**src/rtl/seq_state_decoder_pkg.sv**
```systemverilog
// Shared definitions for the relay sequencer state decoder: instruction
// classes, one-hot state constants, final-state lookup and error codes.
package relay_seq_pkg;

    localparam int NUM_STATES_C = 24;

    // Instruction class codes as presented by the decode logic.
    typedef enum logic [3:0] {
        CLS_MOV8  = 4'b0000,
        CLS_ALU   = 4'b1000,
        CLS_SETAB = 4'b0100,
        CLS_LDST  = 4'b1001,
        CLS_MOV16 = 4'b1010,
        CLS_INCXY = 4'b1011,
        CLS_GOTO  = 4'b1100
    } inst_class_e;

    // One-hot encodings of the states the decoder and checker care about.
    localparam logic [NUM_STATES_C-1:0] ST_1  = 24'h00_0001;
    localparam logic [NUM_STATES_C-1:0] ST_8  = 24'h00_0080;
    localparam logic [NUM_STATES_C-1:0] ST_12 = 24'h00_0800;
    localparam logic [NUM_STATES_C-1:0] ST_14 = 24'h00_2000;
    localparam logic [NUM_STATES_C-1:0] ST_24 = 24'h80_0000;

    // Sequence checker error causes.
    localparam logic [1:0] ERR_NONE   = 2'd0;
    localparam logic [1:0] ERR_ONEHOT = 2'd1;
    localparam logic [1:0] ERR_SUCC   = 2'd2;
    localparam logic [1:0] ERR_CLASS  = 2'd3;

    // Checker FSM states.
    typedef enum logic {
        CHK_UNSYNC = 1'b0,
        CHK_TRACK  = 1'b1
    } chk_state_e;

    // Last sequencer state (1-based) of an instruction of the given class.
    // Unknown codes run the full 24-state walk like goto.
    function automatic logic [4:0] final_state(input logic [3:0] cls);
        case (cls)
            CLS_MOV8, CLS_ALU, CLS_SETAB: final_state = 5'd8;
            CLS_LDST, CLS_MOV16:          final_state = 5'd12;
            CLS_INCXY:                    final_state = 5'd14;
            default:                      final_state = 5'd24;
        endcase
    endfunction

endpackage

```
**src/rtl/seq_state_decoder_if.sv**
```systemverilog
// Bus between the sequencer (master) and the state decoder (slave):
// one-hot state plus instruction class in, decoded strobes and status out.
interface seq_state_decoder_if #(
    parameter int NUM_STATES = 24,
    parameter int CNT_W      = 16
);
    logic [NUM_STATES-1:0] state_i;
    logic [3:0]            instruction_bits;
    logic [4:0]            cycle_idx;
    logic                  sel_pc;
    logic                  mem_rd;
    logic                  ld_inst;
    logic                  ld_inc;
    logic                  sel_inc_ld_pc;
    logic                  instr_done;
    logic [CNT_W-1:0]      instr_count;
    logic                  seq_err;
    logic [1:0]            err_code;

    modport master (
        output state_i, instruction_bits,
        input  cycle_idx, sel_pc, mem_rd, ld_inst, ld_inc, sel_inc_ld_pc,
               instr_done, instr_count, seq_err, err_code
    );

    modport slave (
        input  state_i, instruction_bits,
        output cycle_idx, sel_pc, mem_rd, ld_inst, ld_inc, sel_inc_ld_pc,
               instr_done, instr_count, seq_err, err_code
    );
endinterface

```
**src/rtl/seq_state_decoder_checker.sv**
```systemverilog
// Sequence protocol checker: locks onto state_1, then predicts each
// successor and records the first violation as a sticky error.
module seq_checker
    import relay_seq_pkg::*;
(
    input  logic       clock,
    input  logic       reset,
    input  logic       i_onehot,
    input  logic [4:0] i_hot_idx,
    input  logic       i_final_hit,
    input  logic [3:0] i_instr_bits,
    input  logic [3:0] i_class,
    output logic       o_seq_err,
    output logic [1:0] o_err_code
);

    chk_state_e r_state;
    chk_state_e w_state_next;
    logic [4:0] r_prev_idx;
    logic       r_prev_final;
    logic       r_seq_err;
    logic [1:0] r_err_code;
    logic       w_err_hit;
    logic [1:0] w_err_cause;
    logic [4:0] w_pred_idx;

    // Next state and error detection; causes are ranked not-one-hot first.
    always_comb begin
        w_state_next = r_state;
        w_err_hit    = 1'b0;
        w_err_cause  = ERR_NONE;
        w_pred_idx   = r_prev_final ? 5'd1 : (r_prev_idx + 5'd1);
        case (r_state)
            CHK_UNSYNC: begin
                if (i_onehot && (i_hot_idx == 5'd1)) begin
                    w_state_next = CHK_TRACK;
                end
            end
            CHK_TRACK: begin
                if (!i_onehot) begin
                    w_err_hit   = 1'b1;
                    w_err_cause = ERR_ONEHOT;
                end else if (i_hot_idx != w_pred_idx) begin
                    w_err_hit   = 1'b1;
                    w_err_cause = ERR_SUCC;
                end else if (((i_hot_idx == 5'd12) || (i_hot_idx == 5'd14)) &&
                             (i_instr_bits != i_class)) begin
                    w_err_hit   = 1'b1;
                    w_err_cause = ERR_CLASS;
                end
                if (w_err_hit) begin
                    w_state_next = CHK_UNSYNC;
                end
            end
            default: w_state_next = CHK_UNSYNC;
        endcase
    end

    // State register, predecessor history and sticky first-error capture.
    always_ff @(posedge clock) begin
        if (reset) begin
            r_state      <= CHK_UNSYNC;
            r_prev_idx   <= 5'd0;
            r_prev_final <= 1'b0;
            r_seq_err    <= 1'b0;
            r_err_code   <= ERR_NONE;
        end else begin
            r_state      <= w_state_next;
            r_prev_idx   <= i_hot_idx;
            r_prev_final <= i_final_hit;
            if (w_err_hit && !r_seq_err) begin
                r_seq_err  <= 1'b1;
                r_err_code <= w_err_cause;
            end
        end
    end

    assign o_seq_err  = r_seq_err;
    assign o_err_code = r_err_code;

endmodule

```
**src/rtl/seq_state_decoder.sv**
```systemverilog
// Decodes the sequencer's 24-line one-hot state and the instruction class
// into a registered cycle index, fetch strobes, end-of-instruction pulse
// and retired-instruction count. Define SEQ_CHECK_EN to build the
// sequence checker (seq_err / err_code); otherwise both read 0.
// The decode ranges assume NUM_STATES is exactly 24.
module seq_state_decoder
    import relay_seq_pkg::*;
#(
    parameter int NUM_STATES = 24,
    parameter int CNT_W      = 16
) (
    input logic               clock,
    input logic               reset,
    seq_state_decoder_if.slave bus
);

    logic [4:0]       w_hot_cnt;
    logic [4:0]       w_hot_idx;
    logic             w_onehot;
    logic [4:0]       w_idx;
    logic             w_is_s8;
    logic [4:0]       w_final;
    logic             w_done;
    logic             w_seq_err;
    logic [1:0]       w_err_code;

    logic [3:0]       r_class;
    logic [4:0]       r_cycle_idx;
    logic             r_sel_pc;
    logic             r_mem_rd;
    logic             r_ld_inst;
    logic             r_ld_inc;
    logic             r_sel_inc_ld_pc;
    logic             r_done;
    logic [CNT_W-1:0] r_count;

    // Count hot lines and remember the (1-based) index of the hot one.
    always_comb begin
        w_hot_cnt = 5'd0;
        w_hot_idx = 5'd0;
        for (int k = 0; k < NUM_STATES; k++) begin
            if (bus.state_i[k]) begin
                w_hot_cnt = w_hot_cnt + 5'd1;
                w_hot_idx = 5'(k + 1);
            end
        end
    end

    assign w_onehot = (w_hot_cnt == 5'd1);
    assign w_idx    = w_onehot ? w_hot_idx : 5'd0;
    assign w_is_s8  = (bus.state_i == ST_8);

    // At state_8 the class is only being latched now, so decide on the live bits.
    assign w_final  = w_is_s8 ? final_state(bus.instruction_bits) : final_state(r_class);
    assign w_done   = w_onehot && (w_hot_idx == w_final);

    // Registered decode outputs, class latch and retired counter (wraps naturally).
    always_ff @(posedge clock) begin
        if (reset) begin
            r_class         <= 4'd0;
            r_cycle_idx     <= 5'd0;
            r_sel_pc        <= 1'b0;
            r_mem_rd        <= 1'b0;
            r_ld_inst       <= 1'b0;
            r_ld_inc        <= 1'b0;
            r_sel_inc_ld_pc <= 1'b0;
            r_done          <= 1'b0;
            r_count         <= '0;
        end else begin
            if (w_is_s8) begin
                r_class <= bus.instruction_bits;
            end
            r_cycle_idx     <= w_idx;
            r_sel_pc        <= (w_idx >= 5'd1) && (w_idx <= 5'd6);
            r_mem_rd        <= (w_idx >= 5'd2) && (w_idx <= 5'd5);
            r_ld_inst       <= (w_idx >= 5'd3) && (w_idx <= 5'd4);
            r_ld_inc        <= (w_idx >= 5'd2) && (w_idx <= 5'd5);
            r_sel_inc_ld_pc <= (w_idx >= 5'd7) && (w_idx <= 5'd8);
            r_done          <= w_done;
            r_count         <= r_count + CNT_W'(w_done);
        end
    end

`ifdef SEQ_CHECK_EN
    seq_checker u_checker (
        .clock        (clock),
        .reset        (reset),
        .i_onehot     (w_onehot),
        .i_hot_idx    (w_hot_idx),
        .i_final_hit  (w_done),
        .i_instr_bits (bus.instruction_bits),
        .i_class      (r_class),
        .o_seq_err    (w_seq_err),
        .o_err_code   (w_err_code)
    );
`else
    assign w_seq_err  = 1'b0;
    assign w_err_code = ERR_NONE;
`endif

    assign bus.cycle_idx     = r_cycle_idx;
    assign bus.sel_pc        = r_sel_pc;
    assign bus.mem_rd        = r_mem_rd;
    assign bus.ld_inst       = r_ld_inst;
    assign bus.ld_inc        = r_ld_inc;
    assign bus.sel_inc_ld_pc = r_sel_inc_ld_pc;
    assign bus.instr_done    = r_done;
    assign bus.instr_count   = r_count;
    assign bus.seq_err       = w_seq_err;
    assign bus.err_code      = w_err_code;

endmodule

```
**src/flat_wrapper.sv**
```systemverilog
// flat-port wrapper written by rule: the top's interface ports become plain ports
module seq_state_decoder_flat import relay_seq_pkg::*;
#(
    parameter int NUM_STATES = 24,
    parameter int CNT_W      = 16
)
  (clock, reset, bus_state_i, bus_instruction_bits, bus_cycle_idx, bus_sel_pc, bus_mem_rd, bus_ld_inst, bus_ld_inc, bus_sel_inc_ld_pc, bus_instr_done, bus_instr_count, bus_seq_err, bus_err_code);
  seq_state_decoder_if #(.NUM_STATES(NUM_STATES), .CNT_W(CNT_W)) bus_i ();
  input logic clock;
  input logic reset;
  input wire logic [$bits(bus_i.state_i)-1:0] bus_state_i;
  input wire logic [$bits(bus_i.instruction_bits)-1:0] bus_instruction_bits;
  output wire logic [$bits(bus_i.cycle_idx)-1:0] bus_cycle_idx;
  output wire logic [$bits(bus_i.sel_pc)-1:0] bus_sel_pc;
  output wire logic [$bits(bus_i.mem_rd)-1:0] bus_mem_rd;
  output wire logic [$bits(bus_i.ld_inst)-1:0] bus_ld_inst;
  output wire logic [$bits(bus_i.ld_inc)-1:0] bus_ld_inc;
  output wire logic [$bits(bus_i.sel_inc_ld_pc)-1:0] bus_sel_inc_ld_pc;
  output wire logic [$bits(bus_i.instr_done)-1:0] bus_instr_done;
  output wire logic [$bits(bus_i.instr_count)-1:0] bus_instr_count;
  output wire logic [$bits(bus_i.seq_err)-1:0] bus_seq_err;
  output wire logic [$bits(bus_i.err_code)-1:0] bus_err_code;
  assign bus_i.state_i = bus_state_i;
  assign bus_i.instruction_bits = bus_instruction_bits;
  assign bus_cycle_idx = bus_i.cycle_idx;
  assign bus_sel_pc = bus_i.sel_pc;
  assign bus_mem_rd = bus_i.mem_rd;
  assign bus_ld_inst = bus_i.ld_inst;
  assign bus_ld_inc = bus_i.ld_inc;
  assign bus_sel_inc_ld_pc = bus_i.sel_inc_ld_pc;
  assign bus_instr_done = bus_i.instr_done;
  assign bus_instr_count = bus_i.instr_count;
  assign bus_seq_err = bus_i.seq_err;
  assign bus_err_code = bus_i.err_code;
  seq_state_decoder #(.NUM_STATES(NUM_STATES), .CNT_W(CNT_W)) u_core (.clock(clock), .reset(reset), .bus(bus_i));
endmodule
```
**config.mk**
```make
export PLATFORM = ihp-sg13g2
export DESIGN_NAME = seq_state_decoder_flat
export DESIGN_NICKNAME = d
export VERILOG_FILES = /design/src/rtl/seq_state_decoder_pkg.sv /design/src/rtl/seq_state_decoder_if.sv /design/src/rtl/seq_state_decoder_checker.sv /design/src/rtl/seq_state_decoder.sv /design/src/flat_wrapper.sv
export SDC_FILE = /design/constraint.sdc
export NUM_CORES = 1
export LEC_CHECK = 0
export ABC_AREA = 1
export BUFFER_PORTS_ARGS = -buffer_cell sg13g2_buf_4
export CAP_MARGIN = 20
export CORE_ASPECT_RATIO = 1.25
export CORE_MARGIN = 20
export CORE_UTILIZATION = 55
export CTS_CLUSTER_SIZE = 8
export DETAILED_ROUTE_END_ITERATION = 10
export GPL_TIMING_DRIVEN = 0
export PLACE_DENSITY = 0.82
export SYNTH_ARGS = -nofsm -noshare
export SYNTH_HDL_FRONTEND = slang
export SYNTH_SLANG_ARGS = --single-unit
```
**constraint.sdc**
```tcl
create_clock -name clock -period 4.7 [get_ports clock]
set_input_delay 0.235 -clock clock [delete_from_list [all_inputs] [get_ports clock]]
set_output_delay 0.235 -clock clock [all_outputs]
set_load 0.01 [all_outputs]
```
# Word level (Yosys, flattened, before mapping)
# Cells that the tools add are included.
totals:
  regBits: 30
  out_inout_bits: 30
  word_cells: 115
op_classes:
  add_sub_neg: 24
  order_cmp: 8
  eq_ne: 13
  n_mux: 51
  reduce_logical: 11
op_table:
  columns: ["cell", "count"]
  rows:
  - ["two-way mux 5 bit", 34]
  - ["adder 5 x 1 -> 5 bit, second input constant", 22]
  - ["equality test 4 bit, second input constant", 8]
  - ["two-way mux 4 bit", 8]
  - ["case mux 5 bit (3 select lines)", 2]
  - ["equality test 24 x 8 -> 1 bit, second input constant", 1]
  - ["adder 16 x 1 -> 16 bit", 1]
  - ["less-or-equal comparator 5 x 3 -> 1 bit, second input constant", 3]
  - ["two-way mux 3 bit", 4]
  - [">= comparator 5 x 2 -> 1 bit, second input constant", 2]
  - ["equality test 4 x 3 -> 1 bit, second input constant", 2]
  - ["zero test 4 bit", 2]
  - ["OR reduction 3 bit", 2]
  - ["equality test 5 x 1 -> 1 bit, second input constant", 1]
  - ["equality test 5 bit", 1]
  - [">= comparator 5 x 1 -> 1 bit, second input constant", 1]
  - [">= comparator 5 x 3 -> 1 bit, second input constant", 1]
  - ["less-or-equal comparator 5 x 4 -> 1 bit, second input constant", 1]
  - ["logical AND 1 bit", 5]
  - ["two-way mux 2 bit", 2]
  - ["OR reduction 2 bit", 2]
  - ["adder 1 x 1 -> 2 bit, second input constant", 1]
  - ["two-way mux 1 bit", 1]

# Longest topological paths before layout
# Gate-level depths: netlist of the first run.
logic_depth:
  depth_word: 51
  mapped_depth: 49
  depth_no_buf: 49

# Worst setup path before layout of the first run
# No wires, ideal clock.
synth_path:
  kind: "in2reg"
  startpoint: "in bus_state_i[0]"
  endpoint: "reg u_core.r_count[15] (netlist: u_core.bus.instr_count[15])"
  arrival_time_ps: 3372
  t_required_ps: 4581
  path_slack_ps: 1208
  stages: 40
  path_buffers: 0
  path_cell_list: "xor2_1 > nand2_2 > nand2_1 > nand2_2 > nand3_1 > nand3_1 > nand2_1 > nand2_1 > nand3_1 > nand2_1 > nand2_2 > nand2_1 > nand2_2 > nand3_1 > nand3_1 > nand3_1 > nand3_1 > nand3_1 > (+4 left out) > nand3_1 > nand3_1 > nand2_1 > nand2_2 > nand2_2 > nand2_2 > nand2_2 > nand3_1 > nor3_2 > nand4_1 > nor3_2 > nand3_1 > nor3_2 > nand3_1 > nor3_2 > nand2_2 > nand2b_2 > nor2b_2"
synth_via:
  elab_chain_len: 50
  elab_cells_between_ends: 76
  cone_classes: "add/sub (24); eq/ne (3); mux (48); reduce/logical (1)"
synth_rtl:
  columns: ["element", "line_no", "source"]
  rows:
  - ["start: declaration", "flat_wrapper.sv:11", "input wire logic [$bits(bus_i.state_i)-1:0] bus_state_i;"]
  - ["two-way mux 1 bit", "seq_state_decoder.sv:42", "if (bus.state_i[k]) begin"]
  - ["adder 1 x 1 -> 2 bit", "seq_state_decoder.sv:43", "w_hot_cnt = w_hot_cnt + 5'd1;"]
  - ["two-way mux 5 bit", "seq_state_decoder.sv:42", null]
  - ["adder 5 x 1 -> 5 bit", "seq_state_decoder.sv:43", null]
  - ["two-way mux 5 bit", "seq_state_decoder.sv:42", null]
  - ["adder 5 x 1 -> 5 bit", "seq_state_decoder.sv:43", null]
  - ["two-way mux 5 bit", "seq_state_decoder.sv:42", null]
  - ["adder 5 x 1 -> 5 bit", "seq_state_decoder.sv:43", null]
  - ["(+34 left out)", null, null]
  - ["two-way mux 5 bit", "seq_state_decoder.sv:42", null]
  - ["adder 5 x 1 -> 5 bit", "seq_state_decoder.sv:43", null]
  - ["two-way mux 5 bit", "seq_state_decoder.sv:42", null]
  - ["adder 5 x 1 -> 5 bit", "seq_state_decoder.sv:43", null]
  - ["two-way mux 5 bit", "seq_state_decoder.sv:42", null]
  - ["equality test 5 x 1 -> 1 bit", "seq_state_decoder.sv:49", "assign w_onehot = (w_hot_cnt == 5'd1);"]
  - ["logical AND 1 bit *", "seq_state_decoder.sv:55", "assign w_done = w_onehot && (w_hot_idx == w_final);"]
  - ["adder 16 x 1 -> 16 bit *", "seq_state_decoder.sv:80", "r_count <= r_count + CNT_W'(w_done);"]
  - ["end signal: assignment", "seq_state_decoder.sv:80", null]
  - ["end: declaration", "seq_state_decoder.sv:35", "logic [CNT_W-1:0] r_count;"]
# Mark *: on every way between the ends. The rest lies on a longest branch, timed or not.
# A chain may end at the register's enable or synchronous reset.

# Worst setup path in the final report of the first run
layout_path:
  startpoint: "in bus_state_i[1]"
  endpoint: "reg u_core.r_count[15] (netlist: u_core.bus.instr_count[15])"
layout_via:
  elab_chain_len: 48
  elab_cells_between_ends: 74
  cone_classes: "add/sub (23); eq/ne (3); mux (47); reduce/logical (1)"
layout_rtl:
  columns: ["element", "line_no"]
  rows:
  - ["two-way mux 5 bit", "seq_state_decoder.sv:42"]
  - ["adder 5 x 1 -> 5 bit", "seq_state_decoder.sv:43"]
  - ["two-way mux 5 bit", "seq_state_decoder.sv:42"]
  - ["adder 5 x 1 -> 5 bit", "seq_state_decoder.sv:43"]
  - ["two-way mux 5 bit", "seq_state_decoder.sv:42"]
  - ["adder 5 x 1 -> 5 bit", "seq_state_decoder.sv:43"]
  - ["two-way mux 5 bit", "seq_state_decoder.sv:42"]
  - ["adder 5 x 1 -> 5 bit", "seq_state_decoder.sv:43"]
  - ["(+32 left out)", null]
  - ["two-way mux 5 bit", "seq_state_decoder.sv:42"]
  - ["adder 5 x 1 -> 5 bit", "seq_state_decoder.sv:43"]
  - ["two-way mux 5 bit", "seq_state_decoder.sv:42"]
  - ["adder 5 x 1 -> 5 bit", "seq_state_decoder.sv:43"]
  - ["two-way mux 5 bit", "seq_state_decoder.sv:42"]
  - ["equality test 5 x 1 -> 1 bit", "seq_state_decoder.sv:49"]
  - ["logical AND 1 bit *", "seq_state_decoder.sv:55"]
  - ["adder 16 x 1 -> 16 bit *", "seq_state_decoder.sv:80"]
# Marks and branches as above.

==> results.sh, run 1 <==
export IMPL_dr_total_vias=2221
export IMPL_reg2reg_depth=17
export IMPL_nWellTaps=0
export IMPL_utilization_pct=74.60
export IMPL_start_util_pct=57.46
export IMPL_end_kind="flip-flop"
export IMPL_grt_pass1_vias=2292
export IMPL_slowest_stage="nand3_1"
export IMPL_drt_vias_per_instance=5.313
export IMPL_power_density_nw_per_um2=106.5
export IMPL_reg2reg_to="u_core.bus.instr_count[13]"
export IMPL_cts_tree="done"
export IMPL_worstSetupPathType="input port to flip-flop"
export IMPL_std_cell_rows=24
export IMPL_clock_fmax_mhz=255.5
export IMPL_core_area_sq_um=6837
export IMPL_die_width_microns=115.6
export IMPL_path_depth=41
export IMPL_multi_input_area_sq_um=2161
export IMPL_syn_inst=320
export IMPL_p_leak_nw=129.2
export IMPL_synth_flop_cell="dfrbpq_1"
export IMPL_timing_final_crit_share_pct=83.26
export IMPL_ys_seq_area_share_pct=37.41
export IMPL_worst_pin_slew_ns=0.4527
export IMPL_slew_violations=0
export IMPL_clockRootBuffer="buf_4"
export IMPL_drv_fanout=0
export IMPL_stdcell_count=418
export IMPL_dpl_cell_area_sq_um=4959
export IMPL_crit_path_start_kind="input port"
export IMPL_place_gp_congestion=0.5258
export IMPL_grt_total_usage_pct=7.370
export IMPL_tns_ns=0
export IMPL_r2r_setup_slack_ns=2.43
export IMPL_cp_data_required_time_ns=4.79
export IMPL_rsz0062_at_grt="no"
export IMPL_syn2layout_area_growth_pct=29.84
export IMPL_ios=60
export IMPL_cp_endpoint="u_core.bus.instr_count[15]"
export IMPL_syn_area_sq_um=3928
export IMPL_grt_max_degree=9
export IMPL_skew_ns=0.002496
export IMPL_crit_start="bus_state_i[1]"
export IMPL_drt_iter0_drc=130
export IMPL_setup_viol=0
export IMPL_design_area_sq_um=5100
export IMPL_cts_sinks=30
export IMPL_cts_buffers=9
export IMPL_h_tree_depth=3
export IMPL_cap_violations=0
export IMPL_clk_pin_slew_worst_paths_ns=0.04
export IMPL_fillers=360
export IMPL_antennaDiodeCount=0
export IMPL_max_slew_margin_pct=81.94
export IMPL_critPathMaxStageDelay_ns=0.23
export IMPL_grt_pass1_wl_mm=13.08
export IMPL_wirelength_mm=7.784
export IMPL_drcViolationCount=0
export IMPL_die_h_microns=134.5
export IMPL_path_common_cell="nand3_1"
export IMPL_synth_area_leaders="dfrbpq_1 (37%), nand2_1 (8.7%), nand3_1 (8.5%), nor2_1 (8.3%), inv_1 (6.1%)"
export IMPL_synth_cell_types=30
export IMPL_fin_crit_ns=3.913
export IMPL_synth_top_area_share_pct=37.41
export IMPL_grt_ovfl_total=0
export IMPL_ys_seq_elements=30
export IMPL_cp_top_family="simple AND/OR/NAND/NOR gates"
export IMPL_cp_max_fo=6
export IMPL_dp_cells=407
export IMPL_postCtsSetupRepairBufs=0
export IMPL_hold_class="input port to flip-flop"
export IMPL_arrival_ns=4.01
export IMPL_wl_per_cell_microns=18.62
export IMPL_finalHoldViolations=0
export IMPL_numPortBuffers=55
export IMPL_synth_commonest_cells="nand2_1 (47), nor2_1 (45), inv_1 (44)"
export IMPL_dp_hpwl_mm=6.662
export IMPL_yosysWarnings=1
export IMPL_nNetsFinal=448
export IMPL_dr_pass1_iters=4
export IMPL_synth_area_leader_cell="dfrbpq_1"
export IMPL_antenna_left=0
export IMPL_cts_buffer_depth=2
export IMPL_die_area_sq_um=15550
export IMPL_drive_gt1_share_pct=20.33
export IMPL_seqCellArea_sq_um=1470
export IMPL_cts_resized_gates=0
export IMPL_outcome="finished, final reports clean"
export IMPL_postSynthAreaPerCell_sq_um=12.28
export IMPL_r2r_start="u_core.r_class[3]"
export IMPL_yosysMostFrequentCell="nand2_1"
export IMPL_path_buf_inv=1
export IMPL_clock_latency_ns=0.21
export IMPL_max_vdd_ir_drop_mv=1.062
export IMPL_antenna_found_initial=0
export IMPL_cts_hold_repair_buffers=0
[per-stage QoR]
| stage | hold slack, ns | setup slack (ns) | power [W] |
|---|---|---|---|
| floorplan | 0.2666 | 1.208 | 0.0003910 |
| global placement | 0.2801 | 0.7240 | 0.0004142 |
| detailed placement | 0.2981 | 0.5961 | 0.0004158 |
| CTS | 0.2135 | 0.8118 | 0.0005457 |
| global route | 0.2041 | 0.2458 | 0.0005653 |
| finish | 0.2136 | 0.7867 | 0.0005434 |
[state kept, by name, summed over array words and instances, names as in the netlist]
signal / cells
u_core.bus.ld_inst: 1
u_core.bus.instr_count: 16
u_core.bus.instr_done: 1
u_core.r_class: 4
u_core.bus.cycle_idx: 5
u_core.bus.sel_inc_ld_pc: 1
u_core.bus.mem_rd: 1
u_core.bus.sel_pc: 1
[area by class of cell]
| class | instances | share of cell area, % |
|---|---|---|
| flip-flops and latches | 30 | 28.82 |
| plain buffers | 6 | 0.8538 |
| inverters | 44 | 4.696 |
| tie cells | 33 | 4.696 |
| clock buffers | 9 | 2.561 |
| repair buffers | 56 | 15.80 |
| clock inverters | 2 | 0.2134 |
| multi-input cells | 238 | 42.37 |
[worst min-delay path: cells and delay by family]
family          cells  cell delay, ns
compound gates      1            0.05
buf+inv             1            0.06
simple gates        1            0.04
[worst min path at each step]
stage	cells past startpoint	startpoint	to	slack [ns]
finish	3	bus_instruction_bits[0]	u_core.r_class[0]	0.21
global route	3	bus_instruction_bits[0]	u_core.r_class[0]	0.20
CTS	3	bus_instruction_bits[0]	u_core.r_class[0]	0.21
detailed placement	2	u_core.r_class[2]	u_core.r_class[2]	0.30
global placement	2	u_core.r_class[2]	u_core.r_class[2]	0.28
floorplan	2	u_core.r_class[2]	u_core.r_class[2]	0.27
[routing by layer]
layer | part of all wire (%) | global-route usage, % | wire (microns)
Metal5 | 0 | 0 | 0
Metal4 | 1.2 | 0 | 91
Metal3 | 38 | 10.37 | 2988
Metal2 | 60 | 20.68 | 4703
[cells in the final DEF, fill, tap and decap left out]
master and instances:
buf_4 64, nand2_1 47, inv_1 46, nor2_1 45, nand3_1 37, dfrbpq_1 30
tiehi 30, nor3_1 17, o21ai_1 16, a21oi_1 13, nand2_2 10, nor4_1 8
nand4_1 8, buf_1 7, nand2b_1 7, nor2b_1 6, nor3_2 5, xnor2_1 4
tielo 3, a21o_1 2, xor2_1 2, nand2b_2 2, and3_1 1, or2_1 1
mux2_1 1, and2_1 1, and4_2 1, and4_1 1, nor2_2 1, and3_2 1
nor2b_2 1
[cell families after synthesis]
logic type / Yosys count / share of synthesized area [%]
flops: 30 / 37.41
xor+xnor: 6 / 2.217
mux: 1 / 0.4619
simple gates: 200 / 44.99
other cells: 2 / 0.3695
buf+inv: 50 / 7.206
compound gates: 31 / 7.344
[power breakdown]
group,internal [W],total [W],switching [W]
combinational,0.0000287,0.0000684,0.0000396
clock,0.0000711,0.000130,0.0000589
sequential,0.000345,0.000345,0.00000000401
Note: power is estimated with default switching activity, not from simulation.
==> run 2, diff against run 1 <==
==> constraint.sdc (replaced) <==
create_clock -name clock -period 3.7 [get_ports clock]
set_input_delay 0.185 -clock clock [delete_from_list [all_inputs] [get_ports clock]]
set_output_delay 0.185 -clock clock [all_outputs]
set_load 0.01 [all_outputs]
==> results.sh, run 2 (synthesis gave the netlist of run 1 again) <==
export IMPL_clockRootBuffer="buf_4"
export IMPL_place_gp_congestion=0.5258
export IMPL_drt_vias_per_instance=5.348
export IMPL_setup_viol=5
export IMPL_final_setup_worst_slack_ns=-0.2325
export IMPL_power_density_nw_per_um2=127.5
export IMPL_max_slew_margin_pct=81.74
export IMPL_core_area_sq_um=6837
export IMPL_path_common_cell="buf_1"
export IMPL_slowest_stage="nand3_1"
export IMPL_max_vdd_ir_drop_mv=1.339
export IMPL_cts_sinks=30
export IMPL_dr_pass1_iters=4
export IMPL_dpl_cell_area_sq_um=4959
export IMPL_antenna_left=0
export IMPL_wirelength_metal2_mm=5.406
export IMPL_cp_data_required_time_ns=3.79
export IMPL_finalHoldViolations=0
export IMPL_h_tree_depth=3
export IMPL_critPathMaxStageDelay_ns=0.18
export IMPL_clock_fmax_mhz=254.3
export IMPL_fillers=315
export IMPL_crit_path_start_kind="input port"
export IMPL_rsz0062_at_grt="yes"
export IMPL_grt_pass1_vias=2302
export IMPL_die_width_microns=115.6
export IMPL_end_kind="flip-flop"
export IMPL_p_leak_nw=111.1
export IMPL_antenna_found_initial=0
export IMPL_grt_max_degree=9
export IMPL_hold_class="input port to flip-flop"
export IMPL_r2r_start="u_core.r_class[3]"
export IMPL_drv_fanout=0
export IMPL_drt_iter0_drc=161
export IMPL_wl_per_cell_microns=19.52
export IMPL_cap_violations=0
export IMPL_grt_total_usage_pct=7.476
export IMPL_slew_violations=0
export IMPL_violations="setup timing"
export IMPL_numPortBuffers=55
export IMPL_layout_common_cells="buf_4 (62), inv_1 (44), buf_1 (43), nor2_1 (39), nand3_1 (37)"
export IMPL_dp_hpwl_mm=6.662
export IMPL_worst_pin_slew_ns=0.4579
export IMPL_clock_latency_ns=0.21
export IMPL_seqCellArea_sq_um=1470
export IMPL_final_common_cell="buf_4"
export IMPL_hold_path_startpoint="bus_instruction_bits[0]"
export IMPL_nWellTaps=0
export IMPL_design_area_sq_um=5570
export IMPL_die_area_sq_um=15550
export IMPL_crit_start="bus_state_i[1]"
export IMPL_clk_pin_slew_worst_paths_ns=0.04
export IMPL_multi_input_area_sq_um=2277
export IMPL_routed_wl_metal3_mm=3.303
export IMPL_start_util_pct=57.46
export IMPL_skew_ns=0.003048
export IMPL_drcViolationCount=0
export IMPL_arrival_ns=4.02
export IMPL_std_cell_rows=24
export IMPL_grt_ovfl_total=0
export IMPL_syn2layout_area_growth_pct=41.80
export IMPL_cts_buffers=9
export IMPL_worstSetupPathType="input port to flip-flop"
export IMPL_timing_final_crit_share_pct=106.3
export IMPL_nNetsFinal=487
export IMPL_utilization_pct=81.48
export IMPL_dr_total_vias=2444
export IMPL_pre_cts_slack_ns=-0.3539
export IMPL_cts_buffer_depth=2
export IMPL_die_h_microns=134.5
export IMPL_cts_tree="done"
export IMPL_cp_max_fo=5
export IMPL_dr_wl_metal4_microns=210
export IMPL_ios=60
export IMPL_antennaDiodeCount=0
export IMPL_largest_register_ffs=16
export IMPL_drive_gt1_share_pct=24.95
export IMPL_outcome="finished with violations"
export IMPL_wirelength_mm=8.919
export IMPL_grt_pass1_wl_mm=13.26
export IMPL_fin_crit_ns=3.933
-- run 2: cell types whose count changed in the layout (fill, tap and decap cells not counted), moves of 2 or more --
cell / before / now
buf_1: 7 / 43
nand2_1: 47 / 36
nand2_2: 10 / 21
nor2_1: 45 / 39
nor2_2: 1 / 7
nor3_1: 17 / 11
nor3_2: 5 / 11
buf_2: 0 / 3
buf_16: 0 / 2
buf_4: 64 / 62
inv_1: 46 / 44
inv_2: 0 / 2
-- run 2: worst max-delay path, delay by kind of cell --
kind | cells | cell delay, ns
XOR/XNOR | 1 | 0.13
AND/OR/NAND/NOR | 25 | 2.79
buffers and inverters | 14 | 0.89
-- run 2: path summary, 6_finish.rpt --
check | endpoint | slack [ns] | cells past startpoint
hold reg to reg | u_core.r_class[2] | 0.30 | 2
hold / removal | u_core.r_class[0] | 0.16 | 3
setup / recovery | u_core.bus.instr_count[15] | -0.23 | 40
setup reg to reg | u_core.bus.instr_count[15] | 1.41 | 17
-- run 2: final cells by class --
cell class                      count  area share (%)
Clock buffer                        9           2.345
Tie cell                           33           4.300
Inverter                           44           4.365
Timing Repair Buffer               95           20.75
Multi-Input combinational cell    238           40.88
Clock inverter                      2          0.1954
Sequential cell                    30           26.38
Buffer                              6          0.7818
-- run 2: timing repair --
action,in CTS,in global routing
resized for setup,1,31
setup endpoints to repair,4,12
setup buffers,7,32
pin swaps,7,44
hold buffers,0,0
-- run 2: power breakdown --
group | internal, W | switching, W
Sequential | 0.000438 | 0.00000000506
Combinational | 0.0000474 | 0.0000576
Clock | 0.0000903 | 0.0000764
Total | 0.000576 | 0.000134
-- run 2: metal layers --
metal	GRT usage, %	share of wire [%]	vias up
Metal2	21.12	61	1068
Metal3	10.42	37	53
Metal1	-	-	1323
Metal5	0	0	-
Metal4	0	2.4	0
-- run 2: metrics by stage --
step	TNS (ns)	hold slack, ns	total power (W)	std cells
after CTS	-0.005131	0.1635	0.0006936	425
final	-0.8251	0.1646	0.0007100	457
after global routing	-3.477	0.1523	0.0007362	457
after detailed placement	-1.575	0.2981	0.0005282	407
after floorplan	0	0.2666	0.0004966	351
after global placement	-0.7373	0.2801	0.0005261	406
